===== config.mk =====
export PLATFORM = asap7
export DESIGN_NAME = tiny_alu_cmd_issuer
export DESIGN_NICKNAME = d
export VERILOG_FILES = /design/src/rtl/tiny_alu_pkg.sv /design/src/rtl/tiny_alu_cmd_fifo.sv /design/src/rtl/tiny_alu_cmd_issuer.sv
export SDC_FILE = /design/constraint.sdc
export NUM_CORES = 1
export LEC_CHECK = 0
export BUFFER_PORTS_ARGS = -buffer_cell BUFx3_ASAP7_75t_R
export CAP_MARGIN = 0
export CORE_MARGIN = 1.2
export CORE_UTILIZATION = 54
export CORNER = WC
export CTS_BUF_LIST = BUFx8_ASAP7_75t_R
export DETAILED_ROUTE_END_ITERATION = 12
export PLACE_DENSITY = 0.77
export SYNTH_ARGS = -nofsm -noshare
export SYNTH_HDL_FRONTEND = slang
export SYNTH_SLANG_ARGS = --single-unit

===== constraint.sdc =====
# times in ps, capacitances in fF
create_clock -name clk -period 1374 [get_ports clk]
set_clock_uncertainty 20 [all_clocks]
set_input_delay 274.8 -clock clk [delete_from_list [all_inputs] [get_ports clk]]
set_output_delay 274.8 -clock clk [all_outputs]
set_load 3 [all_outputs]

===== src/rtl/tiny_alu_pkg.sv =====
// Shared opcodes, issuer state encoding and command layout for the tiny ALU.
package tiny_alu_pkg;

   localparam int unsigned DATA_W = 8;

   localparam logic [2:0] OP_NOP = 3'd0;
   localparam logic [2:0] OP_ADD = 3'd1;
   localparam logic [2:0] OP_AND = 3'd2;
   localparam logic [2:0] OP_XOR = 3'd3;
   localparam logic [2:0] OP_MUL = 3'd4;

   typedef enum logic [1:0] {
      ST_IDLE = 2'd0,
      ST_EXEC = 2'd1,
      ST_RESP = 2'd2
   } issuer_state_t;

   typedef struct packed {
      logic [2:0]        op;
      logic [DATA_W-1:0] a;
      logic [DATA_W-1:0] b;
   } cmd_t;

   // Opcodes 0..4 are implemented by the ALU; 5..7 are rejected.
   function automatic logic is_legal_op(input logic [2:0] op);
      return (op <= OP_MUL);
   endfunction

endpackage


===== src/rtl/tiny_alu_cmd_fifo.sv =====
// Synchronous command FIFO; extra pointer bit distinguishes full from empty.
module tiny_alu_cmd_fifo #(
   parameter int unsigned FIFO_DEPTH = 4,
   parameter int unsigned ENTRY_W    = 19
) (
   input  logic               i_clk,
   input  logic               i_rst_n,
   input  logic               i_push,
   input  logic [ENTRY_W-1:0] i_data,
   input  logic               i_pop,
   output logic [ENTRY_W-1:0] o_data,
   output logic               o_full,
   output logic               o_empty
);

   localparam int unsigned AW = $clog2(FIFO_DEPTH);

   logic [ENTRY_W-1:0] r_mem [FIFO_DEPTH];
   logic [AW:0]        r_wptr;
   logic [AW:0]        r_rptr;
   logic               w_push_ok;
   logic               w_pop_ok;

   assign o_empty   = (r_wptr == r_rptr);
   assign o_full    = (r_wptr[AW] != r_rptr[AW]) && (r_wptr[AW-1:0] == r_rptr[AW-1:0]);
   assign w_push_ok = i_push && !o_full;
   assign w_pop_ok  = i_pop && !o_empty;
   assign o_data    = r_mem[r_rptr[AW-1:0]];

   // Storage write; contents need no reset since pointers gate visibility.
   always_ff @(posedge i_clk) begin
      if (w_push_ok) r_mem[r_wptr[AW-1:0]] <= i_data;
   end

   // Read/write pointer advance.
   always_ff @(posedge i_clk or negedge i_rst_n) begin
      if (!i_rst_n) begin
         r_wptr <= '0;
         r_rptr <= '0;
      end else begin
         if (w_push_ok) r_wptr <= r_wptr + 1'b1;
         if (w_pop_ok)  r_rptr <= r_rptr + 1'b1;
      end
   end

endmodule


===== src/rtl/tiny_alu_cmd_issuer.sv =====
// Buffers ALU commands, runs the ALU start/done handshake one command at a
// time and returns results (with error flag) over a valid/ready response port.
module tiny_alu_cmd_issuer
   import tiny_alu_pkg::*;
#(
   parameter int unsigned DATA_W      = tiny_alu_pkg::DATA_W,
   parameter int unsigned FIFO_DEPTH  = 4,
   parameter int unsigned TIMEOUT_CYC = 15
) (
   input  logic                clk,
   input  logic                reset_n,
   input  logic                cmd_valid,
   output logic                cmd_ready,
   input  logic [2:0]          cmd_op,
   input  logic [DATA_W-1:0]   cmd_a,
   input  logic [DATA_W-1:0]   cmd_b,
   output logic                alu_start,
   output logic [2:0]          alu_op,
   output logic [DATA_W-1:0]   alu_a,
   output logic [DATA_W-1:0]   alu_b,
   input  logic                alu_done,
   input  logic [2*DATA_W-1:0] alu_result,
   output logic                rsp_valid,
   input  logic                rsp_ready,
   output logic [2:0]          rsp_op,
   output logic [2*DATA_W-1:0] rsp_result,
   output logic                rsp_err,
   output logic                busy
);

   localparam int unsigned CNT_W = $clog2(TIMEOUT_CYC + 1);

   issuer_state_t       r_state, w_state_next;
   cmd_t                w_cmd_in, w_head, r_cmd, w_cmd_next;
   logic                w_push, w_pop, w_full, w_empty, w_timeout;
   logic [CNT_W-1:0]    r_cnt, w_cnt_next;
   logic                r_alu_start, w_alu_start_next;
   logic                r_rsp_valid, w_rsp_valid_next;
   logic [2:0]          r_rsp_op, w_rsp_op_next;
   logic [2*DATA_W-1:0] r_rsp_result, w_rsp_result_next;
   logic                r_rsp_err, w_rsp_err_next;

   assign w_cmd_in  = '{op: cmd_op, a: cmd_a, b: cmd_b};
   assign w_push    = cmd_valid && !w_full;
   assign w_pop     = (r_state == ST_IDLE) && !w_empty;
   assign w_timeout = (r_cnt == CNT_W'(TIMEOUT_CYC - 1));

   tiny_alu_cmd_fifo #(
      .FIFO_DEPTH (FIFO_DEPTH),
      .ENTRY_W    ($bits(cmd_t))
   ) u_fifo (
      .i_clk   (clk),
      .i_rst_n (reset_n),
      .i_push  (w_push),
      .i_data  (w_cmd_in),
      .i_pop   (w_pop),
      .o_data  (w_head),
      .o_full  (w_full),
      .o_empty (w_empty)
   );

   // State and registered outputs.
   always_ff @(posedge clk or negedge reset_n) begin
      if (!reset_n) begin
         r_state      <= ST_IDLE;
         r_cmd        <= '0;
         r_cnt        <= '0;
         r_alu_start  <= 1'b0;
         r_rsp_valid  <= 1'b0;
         r_rsp_op     <= '0;
         r_rsp_result <= '0;
         r_rsp_err    <= 1'b0;
      end else begin
         r_state      <= w_state_next;
         r_cmd        <= w_cmd_next;
         r_cnt        <= w_cnt_next;
         r_alu_start  <= w_alu_start_next;
         r_rsp_valid  <= w_rsp_valid_next;
         r_rsp_op     <= w_rsp_op_next;
         r_rsp_result <= w_rsp_result_next;
         r_rsp_err    <= w_rsp_err_next;
      end
   end

   // Next-state: NOP/illegal skip the ALU; done wins over a same-cycle timeout.
   always_comb begin
      w_state_next = r_state;
      case (r_state)
         ST_IDLE: if (!w_empty)
                     w_state_next = (is_legal_op(w_head.op) && (w_head.op != OP_NOP))
                                    ? ST_EXEC : ST_RESP;
         ST_EXEC: if (alu_done || w_timeout) w_state_next = ST_RESP;
         ST_RESP: if (rsp_ready) w_state_next = ST_IDLE;
         default: w_state_next = ST_IDLE;
      endcase
   end

   // Next values of the registered outputs, computed from the coming state.
   always_comb begin
      w_cmd_next        = r_cmd;
      w_cnt_next        = '0;
      w_rsp_op_next     = r_rsp_op;
      w_rsp_result_next = r_rsp_result;
      w_rsp_err_next    = r_rsp_err;
      case (r_state)
         ST_IDLE: if (!w_empty) begin
            w_cmd_next        = w_head;
            w_rsp_op_next     = w_head.op;
            w_rsp_result_next = '0;
            w_rsp_err_next    = !is_legal_op(w_head.op);
         end
         ST_EXEC: begin
            w_cnt_next    = r_cnt + 1'b1;
            w_rsp_op_next = r_cmd.op;
            if (alu_done) begin
               w_rsp_result_next = alu_result;
               w_rsp_err_next    = 1'b0;
            end else if (w_timeout) begin
               w_rsp_result_next = '0;
               w_rsp_err_next    = 1'b1;
            end
         end
         default: ;
      endcase
      w_alu_start_next = (w_state_next == ST_EXEC);
      w_rsp_valid_next = (w_state_next == ST_RESP);
   end

   assign cmd_ready  = !w_full;
   assign busy       = !w_empty || (r_state != ST_IDLE);
   assign alu_start  = r_alu_start;
   assign alu_op     = r_cmd.op;
   assign alu_a      = r_cmd.a;
   assign alu_b      = r_cmd.b;
   assign rsp_valid  = r_rsp_valid;
   assign rsp_op     = r_rsp_op;
   assign rsp_result = r_rsp_result;
   assign rsp_err    = r_rsp_err;

endmodule


# Word-level counts from Yosys, hierarchy flattened
# Memories as Yosys holds them, arrays and structs flattened.
# Index checks and enable logic that the tools add are counted.
# W data, S select, Z words.
dict set report totals {
  register_bits 53
  elab_cells 64
  memories 1
  out_inout_bits 43
  mem_bits_rw 76
}
dict set report op_classes {
  add_sub_neg 3
  n_lt_le_gt_ge 1
  n_reduce_logical 18
  n_eq_ne 10
  bitwise_logic 1
  mux 18
}
# memory depth word_bits rd rd_clocked_by_memory_dff wr line
set memory_table {}
lappend memory_table {u_fifo.r_mem 4 19 1 0 1 tiny_alu_cmd_fifo.sv:18} ;# logic [ENTRY_W-1:0] r_mem [FIFO_DEPTH];
# cell count
set op_table {}
lappend op_table {{$mux W16} 3}
lappend op_table {{$pmux W16 S2} 1}
lappend op_table {{$mux W2} 4}
lappend op_table {{$add A3 B1 Y3 const B} 2}
lappend op_table {{$logic_and A1 B1 Y1} 6}
lappend op_table {{$pmux W2 S3} 1}
lappend op_table {{$pmux W3 S2} 1}
lappend op_table {{$mux W1} 5}
lappend op_table {{$add A4 B1 Y4 const B} 1}
lappend op_table {{$eq A2 B1 Y1 const B} 2}
lappend op_table {{$eq A2 B2 Y1 const B} 2}
lappend op_table {{$eq A4 B4 Y1 const B} 1}
lappend op_table {{$mux W4} 1}
lappend op_table {{$reduce_and A2 Y1} 2}
lappend op_table {{$reduce_bool A2 Y1} 2}
lappend op_table {{$eq A3 B3 Y1} 1}
lappend op_table {{$le A3 B3 Y1 const B} 1}
lappend op_table {{$logic_not A1 Y1} 3}
lappend op_table {{$mux W3} 1}
lappend op_table {{$ne A3 B3 Y1 const B} 1}
lappend op_table {{$reduce_and A3 Y1} 1}
lappend op_table {{$reduce_bool A3 Y1} 1}
lappend op_table {{$eq A2 B2 Y1} 1}
lappend op_table {{$logic_not A2 Y1} 1}
lappend op_table {{5 further kinds} 6}

# Logic depth before layout (Yosys ltp)
# Gate-level depths: netlist of run 1.
dict set report logic_depth {
  word_depth 7
  depth_mapped 8
  depth_no_buf 5
}

# Modules after synthesis
# From an unflattened synthesis of run 1, not the netlist that was laid out.
dict set report unflattened {
  cells_unflattened 672
  hier_area_um2 88.646
}
# mod instances cells_each area_per_inst_um2
set modules_own_cells {}
lappend modules_own_cells {tiny_alu_cmd_fifo 1 463 58.058}
lappend modules_own_cells {tiny_alu_cmd_issuer 1 209 30.589}

# Worst setup path after synthesis of run 1
# No wires, ideal clock.
dict set report synth_timing {
  kind {flip-flop to output port}
  startpoint {register u_fifo.r_wptr[1]}
  endpoint {output port busy}
  path_stages_with_launch 4
  n_path_buf 0
  required_time_ps 1079.2
  arrival_ps 260.0
  path_slack_ps 819.2
  cell_sequence {DFFASRHQNx1 > XNOR2x2 > NAND3x1 > OR3x1}
}
dict set report synth_between {
  elab_chain_cells 3
}
# item line
set synth_rtl {}
lappend synth_rtl {{from (decl)} tiny_alu_cmd_fifo.sv:19} ;# logic [AW:0] r_wptr;
lappend synth_rtl {{from (signal assigned)} tiny_alu_cmd_fifo.sv:41} ;# if (w_push_ok) r_wptr <= r_wptr + 1'b1;
lappend synth_rtl {{$eq A3 B3 Y1} tiny_alu_cmd_fifo.sv:24} ;# assign o_empty = (r_wptr == r_rptr);
lappend synth_rtl {{$logic_not A1 Y1} tiny_alu_cmd_issuer.sv:130} ;# assign busy = !w_empty || (r_state != ST_IDLE);
lappend synth_rtl {{$logic_or A1 B1 Y1} tiny_alu_cmd_issuer.sv:130}
lappend synth_rtl {{to (decl)} tiny_alu_cmd_issuer.sv:28} ;# output logic busy
# Every way passes these cells.

# Final worst setup path of run 1
dict set report layout_timing {
  startpoint {register u_fifo.r_rptr[1]}
  endpoint {output port cmd_ready}
}
dict set report layout_between {
  elab_chain_cells 3
}
# item line
set layout_rtl {}
lappend layout_rtl {{from (decl)} tiny_alu_cmd_fifo.sv:20} ;# logic [AW:0] r_rptr;
lappend layout_rtl {{from (signal assigned)} tiny_alu_cmd_fifo.sv:42} ;# if (w_pop_ok) r_rptr <= r_rptr + 1'b1;
lappend layout_rtl {{$eq A2 B2 Y1} tiny_alu_cmd_fifo.sv:25} ;# assign o_full = (r_wptr[AW] != r_rptr[AW]) && (r_wptr[AW-1:0] == r_rptr[AW-1:0]);
lappend layout_rtl {{$logic_and A1 B1 Y1} tiny_alu_cmd_fifo.sv:25}
lappend layout_rtl {{$logic_not A1 Y1} tiny_alu_cmd_issuer.sv:129} ;# assign cmd_ready = !w_full;
lappend layout_rtl {{to (decl)} tiny_alu_cmd_issuer.sv:13} ;# output logic cmd_ready,
# Every way passes these cells.

==> qor.yml, run 1 <==
timing:
  setup-tns-final_ps: 0
  finalHoldViolations: 0
  drv_slew: 0
  max_freq_mhz: 1300
  timing.final.crit_share: 0.561
  slew_headroom: 0.105
  rsz0062_at_grt: "no"
  setup_viol: 0
  finalCriticalPeriod_ps: 770
  tightest_slew_ps: 286
  setup_ws_ps: 604
logic_synthesis:
  synth-seq-cells: 127
  async_flop_share: 0.402
  synth_area_sq_um: 84.5
  synth_cells: 614
  yosys_warnings: 1
  seq_area_frac_synth: 0.491
  synthFlopType: "DFFHQNx1"
  ys_types: 31
  syn_area_per_cell_sq_um: 0.138
worst_setup_path:
  worstSetupPathType: "reg -> out"
  critPathLaunchType: "flip-flop"
  end_kind: "primary output"
  required_ps: 1079
  cp_max_fo: 77
  cp.arrival_ps: 475
placement:
  placed_area_sq_um: 92.2
  hpwlAfterDp_um: 1020
  port-buffer-count: 82
  place_ws_ps: 653
  place.gp.congestion: 0.549
  dp.cells: 786
cts:
  hold_buffers: 0
  cts_resized: 0
  cts-root-buf: "BUFx8"
  cts_tree: "done"
  numCtsBuffers: 17
  numClockSinks: 127
  htree_num_levels: 4
  cts_setup_buffers: 0
  cts.clk_slew.worst_paths_ps: 21
  clk_latency_ps: 89
  clk_path_buf_depth: 2
drt:
  top_layer_used: "M5"
  drcViolationCount: 0
  vias: 5527
  drt_iter0_drc: 109
  drt-pass1-iter-count: 3
  wl_m2_um: 622
  final_antenna_net_count: 0
  wl_per_cell_um: 1.83
  drt-total-wl_um: 1500
  wl_m3_um: 712
  wl_m4_um: 118
  viasPerCell: 6.76
layout:
  syn_to_final_growth_pct: 13.8
  n_antenna_cell: 0
  layout.cells.non_filler: 818
  layout-drive-gt1-share: 0.331
  nets: 755
  fin_area_sq_um: 96.2
global_routing:
  overflow: 0
  grt_max_degree: 78
  first_global_vias: 4984
  grt_pass1_wl_um: 2400
  grt_usage: 0.0825
power:
  p_total_mw: 0.495
  ir_drop_mv: 1.41
  power.density_nw_per_um2: 5150
  p_leak_nw: 967
floorplanning:
  initial_core_util: 0.560
  die_area_sq_um: 222
  die_x_um: 14.9
  ioPinCount: 83
  die_h_um: 14.9
  core_sq_um: 151
  rows: 45
min_path:
  hp-class: "reg -> reg"
run:
  cap_violations: 0
outcome:
  status: "finished clean"
[state kept, by name, indices dropped and copies added, names as in the netlist]
signal / flops
alu_b: 8
rsp_op: 3
alu_a: 8
alu_op: 3
u_fifo.r_rptr: 3
rsp_result: 16
rsp_err: 1
u_fifo.r_mem: 76
r_state: 1
r_cnt: 4
rsp_valid: 1
u_fifo.r_wptr: 3
[metal layers]
layer	track usage	vias to the layer above
M5	0.0293	0
M3	0.160	268
M6	0	0
M4	0.0255	50
M1	-	2147
M2	0.188	3062
M7	0	-
[power by group]
group          internal [mW]  total [mW]  switching, mW
clock                 0.0368      0.0679         0.0311
combinational          0.129       0.245          0.115
sequential             0.156       0.182         0.0263
[cells in the mapped netlist (2+ instances only)]
| cell | instances | area [sq um] |
|---|---|---|
| INVx1 | 86 | 3.76 |
| NAND2x1 | 79 | 6.91 |
| DFFHQNx1 | 76 | 22.2 |
| OA21x2 | 66 | 6.74 |
| DFFASRHQNx1 | 51 | 19.3 |
| BUFx2 | 42 | 3.06 |
| AO21x1 | 39 | 3.41 |
| NOR2x1 | 38 | 3.32 |
| OA211x2 | 37 | 4.32 |
| OR3x1 | 24 | 2.10 |
| AO32x1 | 17 | 1.98 |
| AND3x1 | 9 | 0.787 |
| BUFx3 | 7 | 0.612 |
| XNOR2x2 | 6 | 0.962 |
| BUFx6f | 5 | 0.729 |
| XOR2x2 | 5 | 0.802 |
| OR2x2 | 4 | 0.350 |
| AND2x2 | 3 | 0.262 |
| OA31x2 | 3 | 0.656 |
| OAI21x1 | 3 | 0.350 |
| OR4x1 | 3 | 0.306 |
| NAND3x1 | 2 | 0.321 |
[cell usage in the layout (no fill, tap or decap), types with 5 or more instances in the layout]
cell | Yosys | routed
BUFx2 | 42 | 5
TIEHIx1 | 1 | 51
INVx1 | 86 | 91
OR3x1 | 24 | 24
AND3x1 | 9 | 9
NOR2x1 | 38 | 38
DFFHQNx1 | 76 | 76
NAND2x1 | 79 | 79
XNOR2x2 | 6 | 6
OA21x2 | 66 | 66
BUFx8 | 0 | 18
AO21x1 | 39 | 39
OA211x2 | 37 | 37
XOR2x2 | 5 | 5
INVx3 | 0 | 6
DFFASRHQNx1 | 51 | 51
BUFx3 | 7 | 82
AO32x1 | 17 | 17
[final cells by class]
cell class / count / area, sq um
inverter: 87 / 3.82
sequential: 127 / 41.5
tap: 90 / 2.62
tie: 51 / 2.23
timing repair buffer: 88 / 7.65
multi-input combinational: 343 / 34.4
clock inverter: 14 / 0.831
clock buffer: 18 / 3.15
fill: 790 / 54.7
[cells by family after synthesis]
family / count (synthesis) / share of synthesized area
compound gates: 166 / 0.209
xor+xnor: 12 / 0.0229
buf+inv: 143 / 0.102
flops: 127 / 0.491
other cells: 1 / 0.000518
simple gates: 165 / 0.174
[worst max-delay path, cell delays in order (launching register included)]
cell and delay [ps]:
DFFASRHQNx1 86, BUFx5 85, XOR2x2 91, NOR3x1 33
INVx1 20, BUFx3 34
[final timing paths]
path,start,to,slack (ps),cells after the start
max,u_fifo.r_rptr[1],cmd_ready,604,5
min in group asynchronous,reset_n,rsp_result[0],211,1
min,u_fifo.r_mem[2][18],u_fifo.r_mem[2][18],76,2
min reg2reg,u_fifo.r_mem[2][18],u_fifo.r_mem[2][18],76,2
max reg2reg,u_fifo.r_rptr[1],u_fifo.r_mem[0][12],645,7
max in group asynchronous,reset_n,alu_a[4],1064,1
[per-stage QoR]
| stage | hold slack, ps | util |
|---|---|---|
| after floorplan | 73.5 | - |
| after global placement | 76.4 | 0.611 |
| after detailed placement | 76.0 | 0.611 |
| after CTS | 77.1 | 0.637 |
| after global routing | 78.9 | 0.637 |
| final | 76.5 | 0.637 |
No activity file was read; power rests on OpenSTA's default activity.
==> inputs of run 2 (changes only) <==
--- a/config.mk
+++ b/config.mk
@@ -5,6 +5,7 @@
 export SDC_FILE = /design/constraint.sdc
 export NUM_CORES = 1
 export LEC_CHECK = 0
+export ABC_AREA = 1
 export BUFFER_PORTS_ARGS = -buffer_cell BUFx3_ASAP7_75t_R
 export CAP_MARGIN = 0
 export CORE_MARGIN = 1.2
@@ -12,7 +13,7 @@
 export CORNER = WC
 export CTS_BUF_LIST = BUFx8_ASAP7_75t_R
 export DETAILED_ROUTE_END_ITERATION = 12
-export PLACE_DENSITY = 0.77
+export PLACE_DENSITY = 0.76
 export SYNTH_ARGS = -nofsm -noshare
 export SYNTH_HDL_FRONTEND = slang
 export SYNTH_SLANG_ARGS = --single-unit
==> constraint.sdc (replaced) <==
# times in ps, capacitances in fF
create_clock -name clk -period 780 [get_ports clk]
set_clock_uncertainty 20 [all_clocks]
set_input_delay 156 -clock clk [delete_from_list [all_inputs] [get_ports clk]]
set_output_delay 156 -clock clk [all_outputs]
set_load 3 [all_outputs]
==> run 2 against run 1 <==
Cell area rose by 13%. Sequential power rose by 68%. Area after synthesis rose by 13%. Clock power rose by 87%. Critical endpoint is now u_fifo.r_mem[1][12]. Worst hold slack got worse by 8.3 ps. Largest cell class is now multi-input combinational cells. Via count rose by 15%.
==> qor.yml, run 2 <==
outcome:
  status: "finished clean"
power:
  pwr-share-seq: 0.328
  switchingPower_mw: 0.398
  ir_drop_mv: 2.74
  power.density_nw_per_um2: 8570
  netSwitchingFraction: 0.427
  p_int_mw: 0.534
  power_frac_comb: 0.536
  p_total_mw: 0.933
  clkPwrFrac: 0.136
  p_leak_nw: 1110
timing:
  slew_headroom: 0.134
  tightest_slew_ps: 277
  setup-tns-final_ps: 0
  rsz0062_at_grt: "no"
  timing.hold.ws_ps: 68.2
  drv_slew: 0
  max_freq_mhz: 1640
  finalHoldViolations: 0
  timing.final.crit_share: 0.780
  setup_ws_ps: 171
  finalCriticalPeriod_ps: 609
  setup_viol: 0
layout:
  layout_commonest_cell: "INVx1"
  largest_reg_flops: 76
  syn_to_final_growth_pct: 13.9
  layout-drive-gt1-share: 0.169
  nets: 893
  layout_common_cells: "149 x INVx1, 128 x OAI21x1, 84 x BUFx3"
  fill_cells: 899
  n_antenna_cell: 0
cts:
  cts_setup_buffers: 0
  numCtsBuffers: 17
  clk_path_buf_depth: 2
  cts_resized: 0
  clk_latency_ps: 90
  hold_buffers: 0
  htree_num_levels: 4
  cts.clk_slew.worst_paths_ps: 22
  cts-root-buf: "BUFx8"
  numClockSinks: 127
  cts_tree: "done"
logic_synthesis:
  synth.area.top_cells: "DFFHQNx1 23%, DFFASRHQNx1 20%, OAI21x1 16%"
  yosys_warnings: 1
  synth-seq-cells: 127
  seq_area_frac_synth: 0.435
  synth_commonest_cells: "148 x INVx1, 128 x OAI21x1, 77 x AO21x1"
  async_flop_share: 0.402
  syn_area_per_cell_sq_um: 0.130
  ys_types: 28
  synth_top_cell_area_share: 0.232
  synthFlopType: "DFFHQNx1"
  yosysMostFrequentCell: "INVx1"
  synth_area_sq_um: 95.5
  synth_largest_area_cell: "DFFHQNx1"
  synth_cells: 735
placement:
  place.gp.congestion: 0.559
  place_ws_ps: 179
  hpwlAfterDp_um: 1270
  port-buffer-count: 82
worst_setup_path:
  critPathLaunchType: "flip-flop"
  worstSetupPathType: "reg -> reg"
  end_kind: "flip-flop"
  worstRegToRegCells: 6
  cp.arrival_ps: 657
  required_ps: 828
  cp_max_fo: 23
drt:
  drt-pass1-iter-count: 3
  drcViolationCount: 0
  drt-total-wl_um: 1770
  final_antenna_net_count: 0
  drt_iter0_drc: 144
  viasPerCell: 6.61
  vias: 6363
  wl_per_cell_um: 1.84
min_path:
  hp-class: "reg -> reg"
  min_path_cells: 3
floorplanning:
  core_sq_um: 171
  ioPinCount: 83
  rows: 48
  initial_core_util: 0.557
  die_x_um: 15.7
  die_h_um: 15.7
  die_area_sq_um: 246
run:
  cap_violations: 0
global_routing:
  first_global_vias: 5939
  overflow: 0
  grt_pass1_wl_um: 2880
  grt_usage: 0.0910
  grt_max_degree: 52
[run 2: cell count changes after synthesis, moves of 17 or more]
cell     previous run  this run
OAI21x1             3       128
OA21x2             66         1
INVx1              86       148
AO21x1             39        77
OA211x2            37         1
NAND2x1            79        52
NOR2x1             38        62
BUFx2              42        22
AO32x1             17         0
NAND3x1             2        19
[run 2: path summary, 6_finish.rpt]
| path | endpoint | start | slack, ps |
|---|---|---|---|
| worst max register to register | u_fifo.r_mem[1][12] | u_fifo.r_wptr[1] | 171 |
| worst min-delay path | u_fifo.r_mem[2][2] | u_fifo.r_mem[2][2] | 68 |
| max in group asynchronous | alu_b[5] | reset_n | 590 |
| worst max-delay path | u_fifo.r_mem[1][12] | u_fifo.r_wptr[1] | 171 |
| min in group asynchronous | rsp_result[6] | reset_n | 83 |
| worst min register to register | u_fifo.r_mem[2][2] | u_fifo.r_mem[2][2] | 68 |
[run 2: cell type report]
cell class                      count  area, sq um  area share
Inverter                          150         6.60      0.0607
Multi-Input combinational cell    415         43.4       0.399
Timing Repair Buffer               91         8.00      0.0736
Clock inverter                     13        0.904     0.00831
Sequential cell                   127         41.5       0.381
Clock buffer                       19         3.32      0.0306
Tap cell                           96         2.80      0.0257
Tie cell                           51         2.23      0.0205
[run 2: power by group through the flow]
stage | sequential (mW) | clock, mW | combinational [mW]
finish | 0.306 | 0.127 | 0.500
global route | 0.310 | 0.133 | 0.527
CTS | 0.306 | 0.128 | 0.502
detailed placement | 0.311 | 0 | 0.500
global placement | 0.309 | 0 | 0.493
floorplan | 0.303 | 0 | 0.439
[run 2: metal layers]
| metal | wire length, um | track usage | up-vias |
|---|---|---|---|
| M3 | 866 | 0.179 | 352 |
| M5 | 41 | 0.0239 | 0 |
| M1 | - | - | 2503 |
| M7 | 0 | 0 | - |
| M2 | 678 | 0.209 | 3463 |
| M6 | 0 | 0 | 0 |
| M4 | 187 | 0.0324 | 45 |
[run 2: critical path, cell delays in order, from the launching register on]
cell and delay, ps:
DFFASRHQNx1 104, BUFx2 135, INVx2 110, NOR2x1 35, INVx1 87, OR3x1 67
NAND2x1 19
[run 2: kinds of logic (layout without fill, tap and decap cells)]
kind of cell	after synthesis	after routing	share of synthesized area
AOI/OAI and AO/OA	232	232	0.262
xor gates and xnor gates	10	10	0.0171
buffers and inverters	192	273	0.110
DFF	127	127	0.435
other	1	51	0.000458
and+or+nand+nor	173	173	0.175
[run 2: per-stage QoR]
stage	std cells	utilization	area, sq um
after floorplan	785	-	97.7
after global placement	930	0.610	105
after detailed placement	930	0.610	105
after CTS	962	0.635	109
after global routing	962	0.635	109
final	962	0.635	109
==> inputs of run 3 (changes only) <==
==> constraint.sdc (replaced) <==
# times in ps, capacitances in fF
create_clock -name clk -period 610 [get_ports clk]
set_clock_uncertainty 20 [all_clocks]
set_input_delay 122 -clock clk [delete_from_list [all_inputs] [get_ports clk]]
set_output_delay 122 -clock clk [all_outputs]
set_load 3 [all_outputs]
==> run 3 against run 2 <==
Largest power group unchanged. Core utilization grew 0.26 points. Die area unchanged. Global-route usage fell by 0.050 points. Highest routed layer unchanged. Combinational power up 28%.
==> qor.yml, run 3 (synthesized netlist as in run 2, its figures left out) <==
drt:
  final_antenna_net_count: 0
  drt-pass1-iter-count: 4
  viasPerCell: 6.50
  wl_m3_um: 798
  drt_iter0_drc: 161
  drt-total-wl_um: 1780
  top_layer_used: "M5"
  vias: 6275
  wl_m4_um: 171
  drcViolationCount: 0
  wl_per_cell_um: 1.84
  wl_m2_um: 761
cts:
  cts-root-buf: "BUFx8"
  cts_tree: "done"
  cts.clk_slew.worst_paths_ps: 22
  hold_buffers: 0
  clk_path_buf_depth: 2
  numClockSinks: 127
  cts_setup_buffers: 0
  cts_resized: 0
  clk_latency_ps: 88
  numCtsBuffers: 17
  htree_num_levels: 4
timing:
  setup-tns-final_ps: 0
  slew_headroom: 0.256
  setup_viol: 0
  drv_slew: 0
  tightest_slew_ps: 238
  finalCriticalPeriod_ps: 546
  timing.final.crit_share: 0.894
  max_freq_mhz: 1830
  rsz0062_at_grt: "no"
  finalHoldViolations: 0
worst_setup_path:
  worstSetupPathType: "reg -> out"
  startpoint: "u_fifo.r_wptr[0]"
  end_kind: "primary output"
  worstRegToRegCells: 6
  cp.arrival_ps: 404
  critPathLaunchType: "flip-flop"
  cp_max_fo: 6
  r2r_start: "u_fifo.r_rptr[0]"
  required_ps: 468
floorplanning:
  initial_core_util: 0.557
  die_h_um: 15.7
  core_sq_um: 171
  die_area_sq_um: 246
  die_x_um: 15.7
  ioPinCount: 83
  rows: 48
global_routing:
  grt_max_degree: 52
  overflow: 0
  grt_pass1_wl_um: 2860
  grt_usage: 0.0905
  first_global_vias: 5775
placement:
  port-buffer-count: 82
  hpwlAfterDp_um: 1330
  place.gp.congestion: 0.596
min_path:
  min_from: "alu_result[14]"
  hp-class: "in -> reg"
  min_path_cells: 3
layout:
  nets: 898
  layout_commonest_cell: "INVx1"
  layout_common_cells: "151 x INVx1, 128 x OAI21x1, 84 x BUFx3"
  layout-drive-gt1-share: 0.170
  n_antenna_cell: 0
  fill_cells: 892
  largest_reg_flops: 76
  syn_to_final_growth_pct: 14.4
power:
  power.density_nw_per_um2: 10900
  p_total_mw: 1.19
  ir_drop_mv: 3.83
  p_leak_nw: 1120
outcome:
  status: "finished clean"
run:
  cap_violations: 0
[run 3: cell types whose count changed in the layout (fill, tap and decap cells not counted)]
cell,change
INVx3,-1
INVx1,+2
BUFx8,+1
BUFx2,+2
INVx2,-1
INVx4,-1
BUFx5,+3
INVx5,-1
[run 3: where the power goes]
| part | internal, mW | total (mW) | switching [mW] |
|---|---|---|---|
| registers | 0.345 | 0.391 | 0.0461 |
| clock network | 0.0905 | 0.161 | 0.0702 |
| logic | 0.254 | 0.639 | 0.384 |
| total | 0.689 | 1.19 | 0.501 |
[run 3: layer usage]
metal  vias up  track usage
M7           -            0
M6           0            0
M5           0       0.0294
M4          54       0.0236
M3         341        0.164
M2        3369        0.228
M1        2511            -
[run 3: through the flow]
step	hold slack (ps)	utilization	std cells	setup slack [ps]	cell area [sq um]
2_1_floorplan	66.7	-	785	143	97.7
3_3_place_gp	68.1	0.613	935	108	105
3_5_place_dp	69.0	0.613	935	97.8	105
4_1_cts	34.9	0.637	966	61.9	109
5_1_grt	33.1	0.637	966	47.9	109
6_report	37.0	0.637	966	64.5	109
[run 3: worst paths after layout]
check / endpoint / slack, ps
setup reg to reg: alu_a[1] / 96
max in group asynchronous: alu_a[1] / 459
hold reg to reg: u_fifo.r_mem[2][2] / 69
hold / removal: rsp_result[14] / 37
setup / recovery: busy / 64
min in group asynchronous: rsp_result[10] / 56
[run 3: area by class of cell]
class / count / area (sq um) / share of cell area
multi-input combinational: 415 / 43.4 / 0.398
sequential: 127 / 41.5 / 0.380
timing repair buffer: 96 / 8.50 / 0.0778
inverter: 150 / 6.60 / 0.0605
clock buffer: 20 / 3.50 / 0.0320
tap: 96 / 2.80 / 0.0256
tie: 51 / 2.23 / 0.0204
clock inverter: 11 / 0.671 / 0.00614
[run 3: worst max-delay path: stages, from the launching register on]
cell         delay, ps
DFFASRHQNx1        132
XOR2x1              55
NOR2x1              38
AND3x1              46
INVx1               13
BUFx3               31
